File: src/rtl/vl_pkg.sv
// Shared definitions for the vector loader: default geometry, the lane word
// type and the gather FSM state encoding.
package vl_pkg;

  localparam int LANES_DEF  = 16;
  localparam int STRIDE_DEF = 4;

  typedef logic [31:0] lane_t;

  typedef enum logic [1:0] {
    IDLE  = 2'd0,
    FETCH = 2'd1,
    DRAIN = 2'd2,
    HOLD  = 2'd3
  } state_e;

endpackage

File: src/rtl/vector_loader_if.sv
// Memory read port of the vector loader. The loader is the master and issues
// read strobes and addresses. The memory is the slave and returns data one
// cycle after each strobe.
interface vector_loader_if;
  import vl_pkg::*;

  logic  mem_re;
  lane_t mem_addr;
  lane_t mem_rdata;

  modport master (output mem_re, output mem_addr, input mem_rdata);
  modport slave  (input mem_re, input mem_addr, output mem_rdata);

endinterface

File: src/rtl/signmag_conv.sv
// Two's complement to 16-bit sign-magnitude converter for one lane word.
// Bit 15 holds the sign. Bits 14:0 hold |v| saturated to 32767.
// Bits 31:16 are zero. Zero maps to +0. Only instantiated when
// VL_SIGNMAG_CONV_EN is defined.
module signmag_conv
  import vl_pkg::*;
(
  input  lane_t data_i,
  output lane_t data_o
);

  localparam lane_t MAG_MAX = 32'd32767;

  logic  neg;
  lane_t mag;

  // Magnitude by negation. 0x80000000 negates to itself, read as the unsigned
  // value 2^31, so it saturates like any other large value.
  always_comb begin
    neg         = data_i[31];
    mag         = neg ? (~data_i + 32'd1) : data_i;
    data_o      = '0;
    data_o[15]  = neg;
    data_o[14:0] = (mag > MAG_MAX) ? 15'h7FFF : mag[14:0];
  end

endmodule

File: src/rtl/vector_loader.sv
// Vector loader: gathers LANES 32-bit words from base_addr + STRIDE*i over a
// single-port read interface. The result is presented as one wide vector with
// a valid/ready handshake.
// Optional feature macro: VL_SIGNMAG_CONV_EN. When defined, each captured
// word is converted to sign-magnitude before it is stored in its lane.
module vector_loader
  import vl_pkg::*;
#(
  parameter int LANES  = LANES_DEF,
  parameter int STRIDE = STRIDE_DEF
)
(
  input  logic                   clk,
  input  logic                   rst_n,
  input  logic                   start,
  input  lane_t                  base_addr,
  vector_loader_if.master        mem,
  output lane_t [LANES-1:0]      rd,
  output logic                   vec_valid,
  input  logic                   vec_ready,
  output logic                   busy
);

  localparam int          CW   = (LANES > 1) ? $clog2(LANES) : 1;
  localparam logic [CW-1:0] LAST = CW'(LANES - 1);

  state_e           state_q, state_d;
  logic [CW-1:0]    cnt_q, cnt_d;
  lane_t            base_q, base_d;
  logic             cap_vld_q;
  logic [CW-1:0]    cap_idx_q;
  lane_t [LANES-1:0] rd_q;
  lane_t            cap_word;

  // Next-state logic: accept start in IDLE, or in HOLD on the handshake cycle.
  // NOTE: every signal gets a default before the case so no latch is inferred.
  always_comb begin
    state_d = state_q;
    cnt_d   = cnt_q;
    base_d  = base_q;
    unique case (state_q)
      IDLE: begin
        if (start) begin
          state_d = FETCH;
          cnt_d   = '0;
          base_d  = base_addr;
        end
      end
      FETCH: begin
        if (cnt_q == LAST) begin
          state_d = DRAIN;
          cnt_d   = '0;
        end else begin
          cnt_d = cnt_q + CW'(1);
        end
      end
      DRAIN: state_d = HOLD;
      HOLD: begin
        if (vec_ready) begin
          if (start) begin
            state_d = FETCH;
            cnt_d   = '0;
            base_d  = base_addr;
          end else begin
            state_d = IDLE;
          end
        end
      end
      default: state_d = IDLE;
    endcase
  end

  // FSM, lane counter and captured base address registers.
  // NOTE: sequential state uses non-blocking assignments so every register
  // samples values from before the clock edge.
  always_ff @(posedge clk or negedge rst_n) begin
    if (!rst_n) begin
      state_q <= IDLE;
      cnt_q   <= '0;
      base_q  <= '0;
    end else begin
      state_q <= state_d;
      cnt_q   <= cnt_d;
      base_q  <= base_d;
    end
  end

  // Read issue. The address wraps modulo 2^32 naturally in 32-bit arithmetic.
  assign mem.mem_re   = (state_q == FETCH);
  assign mem.mem_addr = base_q + lane_t'(STRIDE) * lane_t'(cnt_q);

  // Remember which lane the read issued in this cycle belongs to. Data for
  // that lane arrives in the following cycle. Reset drops any read in flight.
  always_ff @(posedge clk or negedge rst_n) begin
    if (!rst_n) begin
      cap_vld_q <= 1'b0;
      cap_idx_q <= '0;
    end else begin
      cap_vld_q <= mem.mem_re;
      cap_idx_q <= cnt_q;
    end
  end

`ifdef VL_SIGNMAG_CONV_EN
  signmag_conv u_conv (
    .data_i (mem.mem_rdata),
    .data_o (cap_word)
  );
`else
  assign cap_word = mem.mem_rdata;
`endif

  // Lane storage. Only the lane whose read returned this cycle is written.
  // NOTE: the lane array is reset because it drives an output that must read
  // zero while rst_n is low.
  always_ff @(posedge clk or negedge rst_n) begin
    if (!rst_n) begin
      rd_q <= '0;
    end else if (cap_vld_q) begin
      rd_q[cap_idx_q] <= cap_word;
    end
  end

  assign rd        = rd_q;
  assign vec_valid = (state_q == HOLD);
  assign busy      = (state_q != IDLE);

endmodule

File: src/flat_wrapper.sv
// flat-port wrapper written by rule: the top's interface ports become plain ports
module vector_loader_flat import vl_pkg::*;
#(
  parameter int LANES  = LANES_DEF,
  parameter int STRIDE = STRIDE_DEF
)
  (clk, rst_n, start, base_addr, rd, vec_valid, vec_ready, busy, mem_mem_re, mem_mem_addr, mem_mem_rdata);
  vector_loader_if mem_i ();
  input  logic clk;
  input  logic rst_n;
  input  logic start;
  input  lane_t base_addr;
  output lane_t [LANES-1:0] rd;
  output logic vec_valid;
  input  logic vec_ready;
  output logic busy;
  output wire logic [$bits(mem_i.mem_re)-1:0] mem_mem_re;
  output wire logic [$bits(mem_i.mem_addr)-1:0] mem_mem_addr;
  input wire logic [$bits(mem_i.mem_rdata)-1:0] mem_mem_rdata;
  assign mem_mem_re = mem_i.mem_re;
  assign mem_mem_addr = mem_i.mem_addr;
  assign mem_i.mem_rdata = mem_mem_rdata;
  vector_loader #(.LANES(LANES), .STRIDE(STRIDE)) u_core (.clk(clk), .rst_n(rst_n), .start(start), .base_addr(base_addr), .mem(mem_i), .rd(rd), .vec_valid(vec_valid), .vec_ready(vec_ready), .busy(busy));
endmodule
File: config.mk
export PLATFORM = ihp-sg13g2
export DESIGN_NAME = vector_loader_flat
export DESIGN_NICKNAME = d
export VERILOG_FILES = /design/src/rtl/vl_pkg.sv /design/src/rtl/vector_loader_if.sv /design/src/rtl/signmag_conv.sv /design/src/rtl/vector_loader.sv /design/src/flat_wrapper.sv
export SDC_FILE = /design/constraint.sdc
export NUM_CORES = 1
export LEC_CHECK = 0
export ABC_CLOCK_PERIOD_IN_PS = 1400
export BUFFER_PORTS_ARGS = -buffer_cell sg13g2_buf_4
export CORE_MARGIN = 24
export CORE_UTILIZATION = 40
export DETAILED_ROUTE_END_ITERATION = 8
export PLACE_DENSITY = 0.71
export SYNTH_ARGS = -nofsm -noshare
export SYNTH_HDL_FRONTEND = slang
export SYNTH_SLANG_ARGS = --single-unit
File: constraint.sdc
create_clock -name clk -period 1.4 [get_ports clk]
set_input_delay 0.21 -clock clk [delete_from_list [all_inputs] [get_ports clk]]
set_output_delay 0.21 -clock clk [all_outputs]
set_load 0.01 [all_outputs]
Word-level counts from Yosys, hierarchy flattened
Index checks and enable logic that the tools add are counted.
{ "word_totals": {"wordCells": 55, "register_bits": 555} }
{ "classes": {"muxes": 15, "n_eq_ne": 7, "reduce_logical": 8, "n_addsub": 2, "order_cmp": 2} }
{ "ops": {"columns": ["op", "count"], "rows": [
  ["$bwmux 512", 1],
  ["$demux 32 s4", 1],
  ["$mux 32", 3],
  ["$pmux 32 s2", 1],
  ["$add 32x6->32", 1],
  ["$mux 4", 3],
  ["$pmux 4 s3", 1],
  ["$pmux 2 s4", 1],
  ["$mux 2", 3],
  ["$lt 4x5->1 const B", 1],
  ["$add 4x1->4 const B", 1],
  ["$eq 2x2->1 const B", 2],
  ["$eq 4x4->1 const B", 1],
  ["$ge 4x1->1 const B", 1],
  ["$ne 2x2->1 const B", 2],
  ["$reduce_and 2->1", 2],
  ["$reduce_bool 2->1", 2],
  ["$reduce_and 3->1", 1],
  ["$reduce_bool 3->1", 1],
  ["$eq 2x1->1 const B", 1],
  ["$logic_not 2->1", 1],
  ["$ne 2x1->1 const B", 1],
  ["$logic_and 1x1->1", 1],
  ["$mux 1", 1]
]} }

Longest topological paths before layout
Gate-level depths: netlist (run 1).
{ "depth": {"word_depth": 5, "ltp_mapped": 7} }

Least setup slack after synthesis (run 1)
OpenSTA, ideal clock, no wires.
{ "synth_timing": {"path_type": "register -> output", "startpoint": "reg u_core.cnt_q[0]", "endpoint": "out mem_mem_addr[21]", "arrival_time_ns": 1.059, "required_ns": 1.190, "n_path_buf": 2, "path_stages_with_launch": 8, "path_slack_ns": 0.131, "path_cell_list": "dfrbpq_1 > buf_16 > and2_2 > a221oi_1 > a221oi_1 > buf_4 > nand4_1 > xnor2_1"} }
{ "synth_via": {"elab_chain_cells": 1} }
{ "synth_rtl": {"columns": ["element", "line", "text"], "rows": [
  ["from (decl)", "vector_loader.sv:28", "logic [CW-1:0] cnt_q, cnt_d;"],
  ["from (signal assigned)", "vector_loader.sv:83", "cnt_q <= cnt_d;"],
  ["$add 32x6->32", "vector_loader.sv:90", "assign mem.mem_addr = base_q + lane_t'(STRIDE) * lane_t'(cnt_q);"],
  ["to (decl)", "flat_wrapper.sv:18", "output wire logic [$bits(mem_i.mem_addr)-1:0] mem_mem_addr;"]
]} }
Every way passes these cells.

Worst setup path after layout (run 1)
{ "layout_timing": {"startpoint": "reg u_core.base_q[2]", "endpoint": "out mem_mem_addr[28]"} }
{ "layout_via": {"elab_chain_cells": 1} }
{ "layout_rtl": {"columns": ["element", "line", "text"], "rows": [
  ["from (decl)", "vector_loader.sv:29", "lane_t base_q, base_d;"],
  ["from (signal assigned)", "vector_loader.sv:84", "base_q <= base_d;"],
  ["$add 32x6->32", "vector_loader.sv:90", null]
]} }
Every way passes these cells.

==> results.ini, run 1 <==
[die]
initial_core_util_pct=40.4
coreArea_um2=99100
pin_count=615
tap_cells=0
dieArea_um2=133000
die_y_um=364
die_w_um=364
num_rows=83

[power_and_ir_drop]
combPwrFrac_pct=30.0
switching_power_uw=17100
switching_share_pct=23.5
power.density_nw_per_um2=1320
power.total_uw=73000
leakagePower_uw=3.32
power_frac_clock_pct=20.6
vdd_drop_max_v=0.0232
seq_power_share_pct=49.5
p_int_uw=55900

[timing]
max_freq_mhz=589
setup_tns_ns=-6.60
fin_ws_ns=-0.297
rsz0062_at_grt=yes
drv_fanout=1
timing.hold.ws_ns=0.0725
setup_violations=27
slew_headroom_pct=88.9
max_slew.worst_pin.slew_ns=0.278
skew_ns=0.00669
fin_crit_sh_pct=121
finalCriticalPeriod_ns=1.70
drv_slew=0
hold_viol_final=0

[drt]
dr.pass1.iters=4
ant_nets=0
vias_per_cell=6.23
drc=0
routedWlPerCell_um=46.8
vias=14200
drt_iter0_drc=651
drt-total-wl_mm=107

[synth]
postSynthCellCount=1383
seq_area_frac_synth_pct=67.9
avgSynthCellArea_um2=28.9
synth_cell_types=33
synth_fp_nets=1451
ys_top_cells_by_area=dfrbpq_1 (68%), mux2_1 (25%), buf_1 (1.3%), buf_2 (1.1%), xnor2_1 (1.1%)
synth_top_area_share_pct=67.9
netlist_top_cells_count=dfrbpq_1 (555), mux2_1 (544), buf_1 (70), buf_2 (48), xnor2_1 (29)
ys.flop_type=dfrbpq_1
syn-cell-area_um2=40000
yosys_register_bits=555
yosysTopAreaCell=dfrbpq_1
yosys.cell_count.top_type=dfrbpq_1
yosys_warnings=1

[place]
hpwl_mm=85.9
io_buffers=614
dp_slack_ns=-0.0183
place_congestion=0.632
placed_cells=2169

[clock_tree]
root_buffer=buf_16
h-tree-depth=4
path_clk_slew_ns=0.02
postCtsHoldBufs=0
cts.path.max_buffers=3
cts_buffers=87
cts_tree=done
clock_sinks=555
clkLatencyLatePin_ns=0.34

[hold_path]
hp-class=primary input to flop

[critical_path]
arrival_ns=1.49
cp-start-kind=flop
crit_fanout=8
path_class=flop to primary output
end_kind=primary output
required_ns=1.19

[grt]
track_usage_pct=10.3
grt_max_degree=17
grt_pass1_vias=15800
antenna_found_initial=0
grt_overflow=0
grt_pass1_wl_mm=148

[layout]
num-fill-cells=4740
drive_gt1_share_pct=37.6
diodes=0
syn2layout_area_growth_pct=37.7
nets=2338
stdcell_count=2279

[run]
drv_cap=0

[status]
violations=max-fanout violations, negative setup slack
status=finished with violations

## worst max-delay path: stages, from the launching register on
cell and delay, ns:
dfrbpq_1 0.17, and2_2 0.12, a221oi_1 0.11, a221oi_1 0.22, buf_8 0.14, nand4_1 0.14
xnor2_1 0.12, buf_4 0.12
## repair_timing
| item | 4_1_cts | 5_1_grt |
|---|---|---|
| setup buffers | 12 | 1 |
| resized for setup | 16 | 4 |
| hold endpoints to repair | 0 | 0 |
| setup endpoints to repair | 29 | 28 |
| pin swaps | 18 | 10 |
| gates cloned | 0 | 0 |
## per-layer routing
| metal | global-route usage, % | wire, µm |
|---|---|---|
| Metal5 | 0 | 0 |
| Metal3 | 17.2 | 49800 |
| Metal2 | 24.4 | 55700 |
| Metal4 | 0.0508 | 1250 |
## cell families after synthesis
| kind of cell | count (synthesis) | synth area share (%) |
|---|---|---|
| AO/OA/AOI/OAI | 23 | 0.580 |
| XOR/XNOR | 33 | 1.20 |
| buffers and inverters | 141 | 3.43 |
| multiplexers | 544 | 24.7 |
| flip-flops | 555 | 67.9 |
| AND/OR/NAND/NOR | 87 | 2.19 |
## cell usage in the layout (no fill, tap or decap), types with 2 or more instances in the layout
cell type | netlist | routed
xor2_1 | 4 | 4
nor2_2 | 12 | 13
nor3_2 | 4 | 4
inv_1 | 3 | 3
buf_2 | 48 | 67
a21oi_1 | 10 | 10
and3_1 | 3 | 3
a221oi_1 | 4 | 4
nor3_1 | 2 | 2
xnor2_1 | 29 | 29
o21ai_1 | 8 | 8
nor2_1 | 6 | 5
nand2_2 | 2 | 8
nand4_1 | 6 | 6
buf_1 | 70 | 210
nand2_1 | 13 | 7
buf_4 | 9 | 628
nand3_1 | 17 | 17
and2_1 | 6 | 6
buf_16 | 1 | 98
dfrbpq_1 | 555 | 554
nand3b_1 | 2 | 2
mux2_1 | 544 | 544
and4_1 | 2 | 2
and4_2 | 2 | 2
nand2b_1 | 5 | 5
buf_8 | 10 | 31
## per-stage QoR
| stage | util, % | area [µm²] |
|---|---|---|
| after floorplan | - | 40000 |
| after detailed placement | 50.9 | 50500 |
| after global routing | 55.6 | 55100 |
| final | 55.6 | 55100 |
| after global placement | 50.9 | 50500 |
| after CTS | 55.6 | 55100 |
## path summary, 6_finish.rpt
path	to	slack, ns	cells after the start	from
min in group asynchronous	u_core.rd[481]$_DFFE_PN0P_	0.22	2	rst_n
max	mem_mem_addr[28]	-0.30	7	u_core.base_q[2]$_DFFE_PN0P_
max reg2reg	u_core.rd[394]$_DFFE_PN0P_	0.11	4	u_core.cap_idx_q[3]$_DFF_PN0_
min	u_core.base_q[23]$_DFFE_PN0P_	0.07	2	base_addr[23]
min reg2reg	u_core.rd[90]$_DFFE_PN0P_	0.32	1	u_core.rd[90]$_DFFE_PN0P_
max in group asynchronous	u_core.rd[470]$_DFFE_PN0P_	0.56	5	rst_n
## layout make-up
cell class / count / area (µm²) / area share (%)
sequential: 555 / 27200 / 49.3
timing repair buffer: 936 / 12000 / 21.7
multi-input combinational: 687 / 11500 / 20.8
clock buffer: 98 / 4450 / 8.07
inverter: 3 / 16.3 / 0.0296
## registers in the layout, indices dropped and copies added (netlist names)
register	count
u_core.cap_vld_q	1
u_core.rd	512
u_core.cnt_q	4
u_core.state_q	2
u_core.cap_idx_q	4
u_core.base_q	32
## power groups by stage
stage | clock (µW) | sequential (µW) | combinational (µW)
2_1_floorplan | 0 | 36100 | 7760
3_5_place_dp | 0 | 36100 | 21900
3_3_place_gp | 0 | 36000 | 21700
6_report | 15000 | 36100 | 21900
4_1_cts | 15100 | 36100 | 22100
5_1_grt | 15700 | 36700 | 23200
(Power assumes the default switching activity.)
==> run 2: changes to the inputs <==
Settings changed: ABC_CLOCK_PERIOD_IN_PS 1400 to 2100, CORE_MARGIN 24 to 18, CORE_UTILIZATION 40 to 50, PLACE_DENSITY 0.71 to 0.85.
Clock period 1.4 ns to 2.1 ns, I/O delays scaled along.
==> results.ini, run 2 (synthesis gave the netlist of run 1 again) <==
[die]
dieArea_um2=102000  ; -23%
num_rows=74  ; -11%
coreArea_um2=78900  ; -20%
die_y_um=319  ; -12%
tap_cells=0  ; unchanged
die_w_um=319  ; -12%
pin_count=615  ; unchanged
initial_core_util_pct=50.7  ; +10 points

[timing]
max_freq_mhz=514
drv_slew=0  ; unchanged
drv_fanout=1  ; unchanged
hold_viol_final=0  ; unchanged
slew_headroom_pct=82.1  ; -6.9 points
finalCriticalPeriod_ns=1.94
setup_tns_ns=0  ; +6.60 ns
fin_ws_ns=0.155  ; +0.452 ns
skew_ns=0.00892  ; +0.00224 ns
fin_crit_sh_pct=92.6
max_slew.worst_pin.slew_ns=0.450  ; +0.172 ns
timing.hold.ws_ns=0.187  ; +0.115 ns
setup_violations=0  ; -100%

[drt]
vias=14600  ; +2.8%
drc=0  ; unchanged
routedWlPerCell_um=46.3  ; -1.2%
vias_per_cell=6.56  ; +5.3%
dr.pass1.iters=4  ; unchanged
drt_iter0_drc=929  ; +43%
ant_nets=0  ; unchanged
drt-total-wl_mm=103  ; -3.5%

[grt]
grt_max_degree=17  ; unchanged
grt_overflow=0  ; unchanged
grt_pass1_vias=15700  ; -0.17%
antenna_found_initial=0  ; unchanged
grt_pass1_wl_mm=146  ; -1.3%
track_usage_pct=12.9  ; +2.7 points

[power_and_ir_drop]
vdd_drop_max_v=0.00941  ; -59%
power.density_nw_per_um2=893  ; -33%
leakagePower_uw=2.14  ; -35%

[place]
io_buffers=614  ; unchanged
hpwl_mm=79.9  ; -6.9%
place_congestion=0.628  ; -0.52%
dp_slack_ns=0.321  ; +0.339 ns

[status]
violations=max-fanout violations
status=finished with violations

[layout]
drive_gt1_share_pct=35.1  ; -2.4 points
syn2layout_area_growth_pct=35.2
layout_common_cells=buf_4 (617), dfrbpq_1 (555), mux2_1 (544)
nets=2284  ; -2.3%
final_common_cell=buf_4
largest_reg_flops=512  ; unchanged
diodes=0  ; unchanged

[critical_path]
path_class=flop to primary output
timing.rr.end=u_core.rd[135]$_DFFE_PN0P_
crit_chain=and4_1, nand4_1, a221oi_1, buf_2, nand4_1, xnor2_1, buf_4
reg2reg_from=u_core.cap_idx_q[2]$_DFF_PN0_
arrival_ns=1.63  ; +0.14 ns
required_ns=1.78  ; +0.59 ns
cp_slowest_cell=and4_1
path_buf_inv=2  ; unchanged
slowest_delay_ns=0.26  ; +0.04 ns
cp-start-kind=flop
end_kind=primary output
reg2reg_depth=5  ; +1
crit_fanout=7  ; -1
crit_family=simple AND/OR/NAND/NOR gates
r2r_slack_ns=0.53  ; +0.42 ns
crit_top_cell=nand4_1

[clock_tree]
clkLatencyLatePin_ns=0.33  ; about the same
clock_sinks=555  ; unchanged
postCtsHoldBufs=0  ; unchanged
h-tree-depth=4  ; unchanged
root_buffer=buf_16
path_clk_slew_ns=0.02  ; about the same
cts_tree=done
cts_buffers=87  ; unchanged
cts.path.max_buffers=3  ; unchanged

[hold_path]
hp-start=base_addr[0]
hp-class=primary input to flop
holdPathStages=2  ; unchanged
holdPathEnd=u_core.base_q[0]$_DFFE_PN0P_

[run]
drv_cap=0  ; unchanged

==> run 2: cell types whose count changed in the layout (fill, tap and decap cells not counted), sizes merged <==
cell	delta
buf	-54
==> run 2: what timing repair did <==
| action | CTS | global route |
|---|---|---|
| gates resized for setup | 0 | 1 |
| endpoints found under the setup margin | 1 | 7 |
| pin swaps | 1 | 2 |
| setup buffers | 3 | 1 |
==> run 2: how the worst max path moves through the flow <==
stage,from,to,slack [ns],cells past startpoint
floorplan,u_core.cnt_q[0]$_DFFE_PN0P_,mem_mem_addr[21],0.73,7
global placement,u_core.base_q[2]$_DFFE_PN0P_,mem_mem_addr[31],0.41,7
detailed placement,u_core.base_q[2]$_DFFE_PN0P_,mem_mem_addr[31],0.32,7
CTS,u_core.base_q[11]$_DFFE_PN0P_,mem_mem_addr[20],0.03,6
global route,u_core.base_q[2]$_DFFE_PN0P_,mem_mem_addr[31],-0.009,8
finish,u_core.base_q[11]$_DFFE_PN0P_,mem_mem_addr[21],0.16,7
==> run 2: worst reg2reg max path: cells and delay by family, from the launching register on <==
| kind | cells | stage delay [ns] |
|---|---|---|
| simple gates | 2 | 0.58 |
| buf+inv | 2 | 0.39 |
| flops | 1 | 0.27 |
| mux | 1 | 0.21 |
==> run 2: metal layers <==
layer	part of all wire (%)	track usage [%]	vias up	wire length (µm)
Metal1	-	-	6945	-
Metal2	53	32.0	7386	54500
Metal3	45	20.6	252	46000
Metal4	2.4	0.432	2	2490
Metal5	0.012	0	-	12
==> run 2: power breakdown <==
part	total, µW	switching, µW	internal, µW
Clock	10000	3230	6770
Combinational	14100	5540	8580
Sequential	24200	2610	21600
Total	48300	11400	36900
==> run 2: final cells by class <==
cell class                      instances  area, µm²
Sequential cell                       555      27200
Fill cell                            3024      24800
Multi-Input combinational cell        687      11500
Timing Repair Buffer                  882      11000
Clock buffer                           98       4450
Inverter                                3       16.3
==> run 2: through the flow <==
| step | cell area [µm²] | power [µW] | instances | utilization (%) |
|---|---|---|---|---|
| after floorplan | 40000 | 29200 | 1383 | - |
| after global placement | 49600 | 37800 | 2123 | 62.9 |
| after detailed placement | 49600 | 38200 | 2123 | 62.9 |
| after CTS | 54100 | 48400 | 2224 | 68.5 |
| after global routing | 54100 | 49800 | 2225 | 68.6 |
| final | 54100 | 48300 | 2225 | 68.6 |
==> run 3: changes to the inputs <==
Settings changed: CORE_UTILIZATION 50 to 57, PLACE_DENSITY 0.85 to 0.94.
==> results.ini, run 3 (synthesis gave the netlist of run 1 again) <==
[power_and_ir_drop]
seq_power_share_pct=49.8  ; -0.3 points
p_int_uw=36900  ; about the same
power_frac_clock_pct=20.6  ; about the same
leakagePower_uw=1.56  ; -27%
vdd_drop_max_v=0.0190  ; +100%
power.total_uw=48900  ; +1.3%
switching_power_uw=12000  ; +5.5%
power.density_nw_per_um2=904  ; +1.2%
switching_share_pct=24.5  ; +0.97 points
combPwrFrac_pct=29.6  ; +0.4 points

[critical_path]
slowest_delay_ns=0.24  ; -0.02 ns
path_class=flop to primary output
required_ns=1.78  ; about the same
crit_family=simple AND/OR/NAND/NOR gates
crit_top_cell=nand3_1
cp_slowest_cell=dfrbpq_1
arrival_ns=1.72  ; +0.09 ns
cp-start-kind=flop
end_kind=primary output
crit_chain=and4_2, nand3_1, a221oi_1, buf_2, buf_1, nand3_1, xnor2_1, buf_4
path_buf_inv=3  ; +1
crit_fanout=6  ; -1

[grt]
antenna_found_initial=0  ; unchanged
grt_pass1_wl_mm=155  ; +6.2%
grt_overflow=0  ; unchanged
grt_max_degree=17  ; unchanged
track_usage_pct=15.6  ; +2.6 points
grt_pass1_vias=16100  ; +2.0%

[die]
dieArea_um2=90600  ; -11%
die_w_um=301  ; -5.6%
num_rows=69  ; -6.8%
pin_count=615  ; unchanged
initial_core_util_pct=58.0  ; +7.3 points
die_y_um=301  ; -5.6%
tap_cells=0  ; unchanged
coreArea_um2=69000  ; -13%

[timing]
timing.hold.ws_ns=0.0959  ; -0.0911 ns
setup_violations=0  ; unchanged
skew_ns=0.00926  ; +0.000335 ns
fin_crit_sh_pct=97.0  ; +4.4 points
setup_tns_ns=0  ; unchanged
finalCriticalPeriod_ns=2.04  ; +0.0923 ns
rsz0062_at_grt=yes
drv_slew=0  ; unchanged
slew_headroom_pct=79.2  ; -2.9 points
drv_fanout=1  ; unchanged
max_freq_mhz=491  ; -4.5%
max_slew.worst_pin.slew_ns=0.522  ; +0.0720 ns
hold_viol_final=0  ; unchanged

[place]
hpwl_mm=81.2  ; +1.6%
io_buffers=614  ; unchanged
place_congestion=0.620  ; -1.3%

[drt]
dr.pass1.iters=4  ; unchanged
drt-total-wl_mm=111  ; +7.6%
vias=15500  ; +6.1%
drc=0  ; unchanged
ant_nets=0  ; unchanged
drt_iter0_drc=1004  ; +8.1%
vias_per_cell=6.96  ; +6.2%
routedWlPerCell_um=49.9  ; +7.7%

[layout]
num-fill-cells=2049  ; -32%
nets=2282  ; -0.088%
layout_common_cells=buf_4 (629), dfrbpq_1 (551), mux2_1 (544)
multi_input_area_um2=11500  ; about the same
drive_gt1_share_pct=35.4  ; +0.30 points
seqCellArea_um2=27200  ; about the same
diodes=0  ; unchanged
syn2layout_area_growth_pct=35.3  ; about the same
largest_reg_flops=512  ; unchanged
final_common_cell=buf_4

[clock_tree]
root_buffer=buf_8
cts_buffers=87  ; unchanged
path_clk_slew_ns=0.02  ; about the same
cts_tree=done
cts.path.max_buffers=3  ; unchanged
clkLatencyLatePin_ns=0.42  ; +0.09 ns
clock_sinks=555  ; unchanged
h-tree-depth=4  ; unchanged

[status]
violations=max-fanout violations
status=finished with violations

[hold_path]
hp-class=primary input to flop

[run]
drv_cap=0  ; unchanged

[run 3: changes by cell type in the layout (fill, tap and decap cells not counted), sizes merged]
cell,previous run,this run
buf,980,978
[run 3: power by group through the flow]
stage	Clock [µW]	Sequential [µW]	Combinational [µW]
detailed placement	0	24200	14200
global placement	0	24000	13700
global route	10400	24700	15100
finish	10100	24400	14500
CTS	10000	24300	14500
floorplan	0	24100	5170
[run 3: through the flow]
stage,setup WS (ns),cell area (µm²),cells,util [%]
after CTS,0.0784,54100,2221,78.5
after global placement,0.447,49700,2119,72.0
after detailed placement,0.392,49700,2119,72.0
after global routing,-0.00679,54200,2223,78.5
after floorplan,0.726,40000,1383,-
final,0.0629,54200,2223,78.5
[run 3: path summary, 6_finish.rpt]
check	start	to	slack [ns]	cells after the start
max	u_core.base_q[6]$_DFFE_PN0P_	mem_mem_addr[26]	0.06	8
min	base_addr[31]	u_core.base_q[31]$_DFFE_PN0P_	0.1	2
max reg2reg	u_core.state_q[1]$_DFFE_PN0P_	u_core.base_q[6]$_DFFE_PN0P_	0.52	7
min reg2reg	u_core.cnt_q[3]$_DFFE_PN0P_	u_core.cap_idx_q[3]$_DFF_PN0_	0.29	0
max in group asynchronous	rst_n	u_core.rd[199]$_DFFE_PN0P_	1.14	4
min in group asynchronous	rst_n	u_core.state_q[1]$_DFFE_PN0P_	0.26	2
[run 3: area by class of cell]
cell class,count,share of cell area (%)
inverter,3,0.0301
timing repair buffer,880,20.4
sequential,555,50.2
clock buffer,98,8.17
multi-input combinational,687,21.2
[run 3: routing by layer]
layer   vias up  wire length [µm]  share of wire [%]  GRT usage, %
Metal1     6967                 -                  -             -
Metal2     8023             59600                 54          39.6
Metal3      482             47100                 43          23.5
Metal4        8              4110                3.7         0.821
Metal5        -                96              0.087             0
[run 3: timing repair]
action                                  in CTS  in global routing
setup buffers                                4                  2
hold buffers                                 0                  0
pin swaps                                    2                  5
gates resized for setup                      0                  6
endpoints found under the setup margin      12                  9
